`src/rtl/aes_pkg.sv`:
```
// Shared AES types and FIPS-197 substitution tables.
// Contents: aes_state_t (128-bit state), aes_byte_t (one byte),
//           SBOX (forward table), INV_SBOX (inverse table, only with AES_SUBBYTES_INV_EN).
package aes_pkg;

    typedef logic [127:0] aes_state_t;
    typedef logic [7:0]   aes_byte_t;

    localparam int unsigned STATE_BYTES = 16;

    // Forward S-box, indexed by input byte value.
    localparam aes_byte_t SBOX [256] = '{
        8'h63, 8'h7c, 8'h77, 8'h7b, 8'hf2, 8'h6b, 8'h6f, 8'hc5, 8'h30, 8'h01, 8'h67, 8'h2b, 8'hfe, 8'hd7, 8'hab, 8'h76,
        8'hca, 8'h82, 8'hc9, 8'h7d, 8'hfa, 8'h59, 8'h47, 8'hf0, 8'had, 8'hd4, 8'ha2, 8'haf, 8'h9c, 8'ha4, 8'h72, 8'hc0,
        8'hb7, 8'hfd, 8'h93, 8'h26, 8'h36, 8'h3f, 8'hf7, 8'hcc, 8'h34, 8'ha5, 8'he5, 8'hf1, 8'h71, 8'hd8, 8'h31, 8'h15,
        8'h04, 8'hc7, 8'h23, 8'hc3, 8'h18, 8'h96, 8'h05, 8'h9a, 8'h07, 8'h12, 8'h80, 8'he2, 8'heb, 8'h27, 8'hb2, 8'h75,
        8'h09, 8'h83, 8'h2c, 8'h1a, 8'h1b, 8'h6e, 8'h5a, 8'ha0, 8'h52, 8'h3b, 8'hd6, 8'hb3, 8'h29, 8'he3, 8'h2f, 8'h84,
        8'h53, 8'hd1, 8'h00, 8'hed, 8'h20, 8'hfc, 8'hb1, 8'h5b, 8'h6a, 8'hcb, 8'hbe, 8'h39, 8'h4a, 8'h4c, 8'h58, 8'hcf,
        8'hd0, 8'hef, 8'haa, 8'hfb, 8'h43, 8'h4d, 8'h33, 8'h85, 8'h45, 8'hf9, 8'h02, 8'h7f, 8'h50, 8'h3c, 8'h9f, 8'ha8,
        8'h51, 8'ha3, 8'h40, 8'h8f, 8'h92, 8'h9d, 8'h38, 8'hf5, 8'hbc, 8'hb6, 8'hda, 8'h21, 8'h10, 8'hff, 8'hf3, 8'hd2,
        8'hcd, 8'h0c, 8'h13, 8'hec, 8'h5f, 8'h97, 8'h44, 8'h17, 8'hc4, 8'ha7, 8'h7e, 8'h3d, 8'h64, 8'h5d, 8'h19, 8'h73,
        8'h60, 8'h81, 8'h4f, 8'hdc, 8'h22, 8'h2a, 8'h90, 8'h88, 8'h46, 8'hee, 8'hb8, 8'h14, 8'hde, 8'h5e, 8'h0b, 8'hdb,
        8'he0, 8'h32, 8'h3a, 8'h0a, 8'h49, 8'h06, 8'h24, 8'h5c, 8'hc2, 8'hd3, 8'hac, 8'h62, 8'h91, 8'h95, 8'he4, 8'h79,
        8'he7, 8'hc8, 8'h37, 8'h6d, 8'h8d, 8'hd5, 8'h4e, 8'ha9, 8'h6c, 8'h56, 8'hf4, 8'hea, 8'h65, 8'h7a, 8'hae, 8'h08,
        8'hba, 8'h78, 8'h25, 8'h2e, 8'h1c, 8'ha6, 8'hb4, 8'hc6, 8'he8, 8'hdd, 8'h74, 8'h1f, 8'h4b, 8'hbd, 8'h8b, 8'h8a,
        8'h70, 8'h3e, 8'hb5, 8'h66, 8'h48, 8'h03, 8'hf6, 8'h0e, 8'h61, 8'h35, 8'h57, 8'hb9, 8'h86, 8'hc1, 8'h1d, 8'h9e,
        8'he1, 8'hf8, 8'h98, 8'h11, 8'h69, 8'hd9, 8'h8e, 8'h94, 8'h9b, 8'h1e, 8'h87, 8'he9, 8'hce, 8'h55, 8'h28, 8'hdf,
        8'h8c, 8'ha1, 8'h89, 8'h0d, 8'hbf, 8'he6, 8'h42, 8'h68, 8'h41, 8'h99, 8'h2d, 8'h0f, 8'hb0, 8'h54, 8'hbb, 8'h16
    };

`ifdef AES_SUBBYTES_INV_EN
    // Inverse S-box, indexed by input byte value.
    localparam aes_byte_t INV_SBOX [256] = '{
        8'h52, 8'h09, 8'h6a, 8'hd5, 8'h30, 8'h36, 8'ha5, 8'h38, 8'hbf, 8'h40, 8'ha3, 8'h9e, 8'h81, 8'hf3, 8'hd7, 8'hfb,
        8'h7c, 8'he3, 8'h39, 8'h82, 8'h9b, 8'h2f, 8'hff, 8'h87, 8'h34, 8'h8e, 8'h43, 8'h44, 8'hc4, 8'hde, 8'he9, 8'hcb,
        8'h54, 8'h7b, 8'h94, 8'h32, 8'ha6, 8'hc2, 8'h23, 8'h3d, 8'hee, 8'h4c, 8'h95, 8'h0b, 8'h42, 8'hfa, 8'hc3, 8'h4e,
        8'h08, 8'h2e, 8'ha1, 8'h66, 8'h28, 8'hd9, 8'h24, 8'hb2, 8'h76, 8'h5b, 8'ha2, 8'h49, 8'h6d, 8'h8b, 8'hd1, 8'h25,
        8'h72, 8'hf8, 8'hf6, 8'h64, 8'h86, 8'h68, 8'h98, 8'h16, 8'hd4, 8'ha4, 8'h5c, 8'hcc, 8'h5d, 8'h65, 8'hb6, 8'h92,
        8'h6c, 8'h70, 8'h48, 8'h50, 8'hfd, 8'hed, 8'hb9, 8'hda, 8'h5e, 8'h15, 8'h46, 8'h57, 8'ha7, 8'h8d, 8'h9d, 8'h84,
        8'h90, 8'hd8, 8'hab, 8'h00, 8'h8c, 8'hbc, 8'hd3, 8'h0a, 8'hf7, 8'he4, 8'h58, 8'h05, 8'hb8, 8'hb3, 8'h45, 8'h06,
        8'hd0, 8'h2c, 8'h1e, 8'h8f, 8'hca, 8'h3f, 8'h0f, 8'h02, 8'hc1, 8'haf, 8'hbd, 8'h03, 8'h01, 8'h13, 8'h8a, 8'h6b,
        8'h3a, 8'h91, 8'h11, 8'h41, 8'h4f, 8'h67, 8'hdc, 8'hea, 8'h97, 8'hf2, 8'hcf, 8'hce, 8'hf0, 8'hb4, 8'he6, 8'h73,
        8'h96, 8'hac, 8'h74, 8'h22, 8'he7, 8'had, 8'h35, 8'h85, 8'he2, 8'hf9, 8'h37, 8'he8, 8'h1c, 8'h75, 8'hdf, 8'h6e,
        8'h47, 8'hf1, 8'h1a, 8'h71, 8'h1d, 8'h29, 8'hc5, 8'h89, 8'h6f, 8'hb7, 8'h62, 8'h0e, 8'haa, 8'h18, 8'hbe, 8'h1b,
        8'hfc, 8'h56, 8'h3e, 8'h4b, 8'hc6, 8'hd2, 8'h79, 8'h20, 8'h9a, 8'hdb, 8'hc0, 8'hfe, 8'h78, 8'hcd, 8'h5a, 8'hf4,
        8'h1f, 8'hdd, 8'ha8, 8'h33, 8'h88, 8'h07, 8'hc7, 8'h31, 8'hb1, 8'h12, 8'h10, 8'h59, 8'h27, 8'h80, 8'hec, 8'h5f,
        8'h60, 8'h51, 8'h7f, 8'ha9, 8'h19, 8'hb5, 8'h4a, 8'h0d, 8'h2d, 8'he5, 8'h7a, 8'h9f, 8'h93, 8'hc9, 8'h9c, 8'hef,
        8'ha0, 8'he0, 8'h3b, 8'h4d, 8'hae, 8'h2a, 8'hf5, 8'hb0, 8'hc8, 8'heb, 8'hbb, 8'h3c, 8'h83, 8'h53, 8'h99, 8'h61,
        8'h17, 8'h2b, 8'h04, 8'h7e, 8'hba, 8'h77, 8'hd6, 8'h26, 8'he1, 8'h69, 8'h14, 8'h63, 8'h55, 8'h21, 8'h0c, 8'h7d
    };
`endif

endpackage

```
`src/rtl/aes_sbox.sv`:
```
// Single-byte S-box lookup (pure combinational table read).
// Ports: byte_in  - byte to substitute
//        inv      - 1 selects inverse table (only with AES_SUBBYTES_INV_EN)
//        byte_out_c - substituted byte
module aes_sbox
    import aes_pkg::*;
(
    input  aes_byte_t byte_in,
`ifdef AES_SUBBYTES_INV_EN
    input  logic      inv,
`endif
    output aes_byte_t byte_out_c
);

`ifdef AES_SUBBYTES_INV_EN
    assign byte_out_c = inv ? INV_SBOX[byte_in] : SBOX[byte_in];
`else
    assign byte_out_c = SBOX[byte_in];
`endif

endmodule

```
`src/rtl/aes_sub_bytes.sv`:
```
// AES SubBytes: 16 parallel S-box lookups with optional one-cycle output register.
// Parameter: OUT_REG - 1 registers the result (latency 1), 0 passes it through combinationally.
// Macro:     AES_SUBBYTES_INV_EN - adds the inv port and the inverse table.
// Ports: clk, rst_n (async active-low), in_valid, state_in[127:0], inv (optional),
//        out_valid, state_out[127:0]. Byte k sits at bits [127-8k -: 8].
module aes_sub_bytes
    import aes_pkg::*;
#(
    parameter int unsigned OUT_REG = 1
)
(
    input  logic       clk,
    input  logic       rst_n,
    input  logic       in_valid,
    input  aes_state_t state_in,
`ifdef AES_SUBBYTES_INV_EN
    input  logic       inv,
`endif
    output logic       out_valid,
    output aes_state_t state_out
);

    aes_state_t sub_c;

    // One lookup per byte lane; lanes never cross.
    for (genvar k = 0; k < int'(STATE_BYTES); k++) begin : g_byte
        aes_sbox u_sbox (
            .byte_in    (state_in[127-8*k -: 8]),
`ifdef AES_SUBBYTES_INV_EN
            .inv        (inv),
`endif
            .byte_out_c (sub_c[127-8*k -: 8])
        );
    end

    if (OUT_REG != 0) begin : g_reg
        aes_state_t state_q;
        logic       valid_q;

        // Result register: loads only on valid input, otherwise holds.
        always_ff @(posedge clk or negedge rst_n) begin
            if (!rst_n) begin
                state_q <= '0;
                valid_q <= 1'b0;
            end else begin
                valid_q <= in_valid;
                if (in_valid) begin
                    state_q <= sub_c;
                end
            end
        end

        assign state_out = state_q;
        assign out_valid = valid_q;
    end else begin : g_comb
        assign state_out = sub_c;
        assign out_valid = in_valid;
    end

endmodule

```
`config.mk`:
```
export PLATFORM = ihp-sg13g2
export DESIGN_NAME = aes_sub_bytes
export DESIGN_NICKNAME = d
export VERILOG_FILES = /design/src/rtl/aes_pkg.sv /design/src/rtl/aes_sbox.sv /design/src/rtl/aes_sub_bytes.sv
export SDC_FILE = /design/constraint.sdc
export NUM_CORES = 2
export LEC_CHECK = 0
export BUFFER_PORTS_ARGS = -buffer_cell sg13g2_buf_4
export CORE_MARGIN = 25
export CORE_UTILIZATION = 25
export CTS_CLUSTER_DIAMETER = 40
export DETAILED_ROUTE_END_ITERATION = 7
export PLACE_DENSITY_LB_ADDON = 0.15
export SETUP_SLACK_MARGIN = 0.05
export SLEW_MARGIN = 20
export SYNTH_ARGS = -nofsm -noshare
export SYNTH_HDL_FRONTEND = slang
export SYNTH_SLANG_ARGS = --single-unit
```
`constraint.sdc`:
```
create_clock -name clk -period 1.45 [get_ports clk]
set_input_delay 0.145 -clock clk [delete_from_list [all_inputs] [get_ports clk]]
set_output_delay 0.145 -clock clk [all_outputs]
set_load 0.005 [all_outputs]
```
---- After elaboration in Yosys (flattened, before gate mapping) ----
Memories as Yosys holds them, arrays and structs flattened. A register that Yosys moved wholly into a read port is not among the register bits.
Cells that the tools add are included.
word-level totals
  memory bits (read-only) ................. 32768
  input bits .............................. 131
  word-level logic and storage cells ...... 49
  memories kept ........................... 16
  output and inout bits ................... 129
  register bits after elaboration ......... 1
memories
  memory            words  width  read ports  clocked after memory_dff  wr ports  RTL line        RTL
  (name not given)  256    8      1           1                         0         aes_sbox.sv:18  assign byte_out_c = SBOX[byte_in];
  (name not given)  256    8      1           1                         0         aes_sbox.sv:18
  (name not given)  256    8      1           1                         0         aes_sbox.sv:18
  (name not given)  256    8      1           1                         0         aes_sbox.sv:18
  (name not given)  256    8      1           1                         0         aes_sbox.sv:18
  (name not given)  256    8      1           1                         0         aes_sbox.sv:18
  +10 memories      n/a    n/a    n/a         n/a                       n/a       n/a
cells by class
  reductions and logical operators ........ 16
  bitwise gates (word level) .............. 16
operators with widths
  kind                         count
  8-bit NOT with 9-bit output  16
  1-bit logical NOT            16

---- Longest topological paths before layout ----
  depth in word-level cells ............... 1
  gate-level depth with buffers ........... 11
  depth with buffers taken out ............ 7

---- Modules after synthesis ----
From an unflattened synthesis, not the netlist that was laid out.
second synthesis, totals
  cell total of the unflattened synthesis .. 10300
  area total of the unflattened synthesis .. 118977.3 µm²
by module, submodules not included
  module                             times used  area each (µm²)  cells an instance  sequential area each (µm²)
  aes_sbox at g_byte[10].u_sbox ...  15          6877.0           626                0.0
  aes_sub_bytes                      1           9255.3           271                6319.6
  aes_sbox at g_byte[0].u_sbox       1           6566.6           639                0.0

---- Least setup slack after synthesis ----
No wires, ideal clock.
  kind .................................... input -> register
  start point ............................. in state_in[96]
  end point ............................... reg g_reg.state_q[99], in the netlist state_out[99]
  required time ........................... 1334 ps
  stages .................................. 9
  library setup time ...................... 116 ps
  arrival time ............................ 1077 ps
  buffers on the path ..................... 3
  setup slack ............................. 257 ps
  cell sequence ........................... buf_8 -> buf_16 -> nor2b_1 -> buf_4 -> a221oi_1 -> a21oi_1 -> or4_1 -> a221oi_1 -> or3_1
between the ends
  cells in the longest elaborated chain, start to end .. 1
ends and longest elaborated chain
  what                                               RTL line             RTL
  start, declared                                    aes_sub_bytes.sv:15  input aes_state_t state_in,
  8-bit NOT with 9-bit output (not written as such)  aes_sbox.sv:18
  end, declared                                      aes_sub_bytes.sv:37  aes_state_t state_q;
No other way between the ends.

---- Worst setup path after layout ----
  start point ............................. in state_in[10]
  end point ............................... reg g_reg.state_q[8], in the netlist state_out[8]
Same word-level chain as after synthesis.

==> summary.md <==
| Metric | Value |
|---|---|
| Register area | 6320 um^2 |
| Syn_nets | roughly 11000 |
| Die X | around 750 um |
| NumNets Final | 13600 |
| N_diodes | 0 |
| Hold slack | 0.215 ns |
| Setup Crit Path Kind | input pin to register |
| Count of different cell masters after synthesis | 41 |
| Remaining antenna violation count | 0 |
| Fillers | 34600 |
| Post-DP HPWL | about 420 mm |
| Pleak | 22000 nW |
| Top-area cell type share of the netlist area | 0.133 |
| Initial antenna violation count | 2 |
| PD cells | 217 nW/um^2 |
| Post-Syn Area | 121000 um^2 |
| Layout area overhead | 14.2% |
| Drt pass-1 iters | 5 |
| Worst hold path class | input pin to register |
| Routed vias | 96600 |
| Metal2 Routed Length | about 220 mm |
| Multi-input gate area | 83300 um^2 |
| Crit path DAT | 1.80 ns |
| Tap cell count | 0 |
| Slew Viols, Final | 0 |
| Finish-stage setup viols | 24 |
| Failing checks | fanout limit, setup timing |
| Critical Path Sink Type | register |
| Rows | 183 |
| Port buffer count | about 260 |
| Gr usage total | 0.112 |
| Max-Cap Viols | 0 |
| Status | finished with violations |
| CTS tree | built |
| Cell taking the most area after synthesis | o21ai_1 |
| Total gr overflow | 0 |
| Crit start category | input pin |
| Ys flop type | dfrbpq_1 |
| Final Hold Violating Endpoints | 0 |
| Max-fanout violation count | 1 |
| Die area | 556000 um^2 |
| Synth area leaders | o21ai_1 13%, buf_8 11%, a21oi_1 9.6% |
| Htree depth | 5 |
| Core area | 481000 um^2 |
| RSZ-0062 raised after global routing | yes |
| Max-slew headroom | 0.826 |
| Routed WL | a little over 500 mm |
| RePlAce Congestion | roughly 0.56 |
| Post-Syn Area per Cell | around 11 um^2 |
| Metal3 routed WL | 236 mm |
| Place WS | -0.291 ns |
| Synthesized instance count | 10900 |
| Clock skew | 0 ns |
| Fmax | 644 MHz |
| Worst Tran Pin Value | roughly 0.44 ns |
| Drt drc | 0 |
| Post-synthesis sequential area ratio | 0.0523 |
| Vias in the first global route | between 90000 and 100k |
| Synth Register Bits | 129 |
| Share of cells above drive strength 1 | 0.155 |
| 1st-iter DRT viols | 9673 |
| Via-to-Cell Ratio | 7.15 |
| Clock buffer depth | 3 |
| Syn. warnings | 1 |
| Period utilization | 1.07 |
| Clock sink total | 129 |
| Largest fanout on the critical path | 8 |
| WL Metal4 | 44.8 mm |
| Final Critical Period | ~1.6 ns |
| Maximum vdd ir drop | 0.00921 V |
| Initial Utilization | 0.252 |
| First-pass GRT wire length | 727 mm |
| Clock Latency Late Sink | 0.35 ns |
| Largest net degree at the start of global routing | 17 |
| Clock Pin Slew Worst Setup and Hold Paths | 0.02 ns |
| Clock root buffer | buf_16 |
| Worst path required time | roughly 1.7 ns |
| Post-DR wirelength/cell | 37.2 um |
| IO Pins | 260 |
| CTS Buf Count | 49 |
| Die height | 746 um |
| Setup ws final | -0.104 ns |
==> registers in the layout, summed over array words and instances (netlist names) <==
register / flops
state_out: 128
out_valid: 1
==> power by group <==
group,internal [mW],switching (mW),total [mW]
clock,4.91,2.47,7.40
sequential,5.46,0.346,5.81
combinational,6.98,9.86,16.8
==> cells in the final DEF, fill, tap and decap left out, types with 15 or more instances in the layout <==
master	Yosys	layout
o21ai_1	1770	1770
a21oi_1	1279	1278
nor2_2	118	119
nand3_1	374	374
nor2b_1	259	258
nand2_2	70	71
nand2b_1	387	387
buf_1	172	2742
buf_16	61	71
inv_2	62	62
and4_1	15	15
nand4_1	144	144
nor3_1	287	286
buf_8	573	437
and3_1	25	25
nand2_1	984	983
nand3b_1	47	47
or4_1	37	37
buf_4	588	441
xnor2_1	47	47
mux2_1	62	62
buf_2	471	800
a22oi_1	508	508
or2_1	188	188
dlygate4sd3_1	0	25
dfrbpq_1	129	129
inv_1	87	88
a221oi_1	540	540
nor4_1	163	162
and2_1	158	158
or3_1	54	54
nor2_1	882	881
nor2b_2	50	51
a21o_1	212	212
==> through the flow <==
stage | TNS, ns | utilization | area [um^2] | total power, mW | std cells
2_1_floorplan | 0 | - | 121000 | 16.4 | 10900
3_3_place_gp | -5.88 | 0.282 | 135000 | 22.5 | 13400
3_5_place_dp | -5.55 | 0.282 | 135000 | 22.3 | 13400
4_1_cts | 0 | 0.287 | 138000 | 30.0 | 13500
5_1_grt | 0 | 0.287 | 138000 | 31.9 | 13500
6_report | -1.01 | 0.287 | 138000 | 30.1 | 13500
==> final timing paths <==
check	cells past startpoint	to	from	slack (ns)
max	10	state_out[8]	state_in[10]	-0.10
min	4	state_out[3]	state_in[7]	0.21
max reg2reg	7	state_out[17]	state_out[17]	0.50
min reg2reg	2	state_out[127]	state_out[127]	0.29
max in group asynchronous	4	state_out[72]	rst_n	0.49
min in group asynchronous	2	state_out[114]	rst_n	0.49
==> synth_stat cells (70+ instances only) <==
cell type	instances
nor2b_1	259
dfrbpq_1	129
inv_1	87
nor3_1	287
buf_2	471
a21o_1	212
a221oi_1	540
buf_4	588
nand2_2	70
buf_1	172
nand2b_1	387
buf_8	573
nor4_1	163
a22oi_1	508
nor2_2	118
or2_1	188
and2_1	158
nand2_1	984
nand4_1	144
nor2_1	882
nand3_1	374
a21oi_1	1279
o21ai_1	1770
==> routing by layer <==
metal,track usage,vias up,share of wire
Metal1,-,43900,-
Metal2,0.253,46200,0.44
Metal3,0.191,6285,0.47
Metal4,0.00753,231,0.089
Metal5,0.000584,-,0.0046
==> repair_timing <==
action                                  CTS  global route
endpoints found under the setup margin    0             6
hold endpoints to repair                 23             9
setup buffers                             0             4
hold buffers                             18             7
gates resized for setup                   0            10
==> worst max-delay path, cell delays in order <==
cell	delay, ns
dlygate4sd3_1	0.35
buf_4	0.15
buf_2	0.16
inv_1	0.19
a22oi_1	0.19
nor2b_1	0.07
nor4_1	0.15
a22oi_1	0.18
o21ai_1	0.13
nand2b_1	0.08
==> final cells by class <==
type,count,share of cell area
Multi-Input combinational cell,8701,0.603
Timing Repair Buffer,4467,0.328
Sequential cell,129,0.0457
Clock buffer,49,0.0161
Inverter,162,0.00771
Clock inverter,1,0.0000394
==> logic make-up (layout without fill, tap and decap cells) <==
group / Yosys count / after routing / share of synthesized area
compound gates: 4310 / 4310 / 0.361
simple gates: 4262 / 4262 / 0.308
flops: 129 / 129 / 0.0523
xor+xnor: 59 / 59 / 0.00708
buf+inv: 2027 / 4679 / 0.260
mux: 70 / 70 / 0.0118
Note: power is estimated with default switching activity, not from simulation.
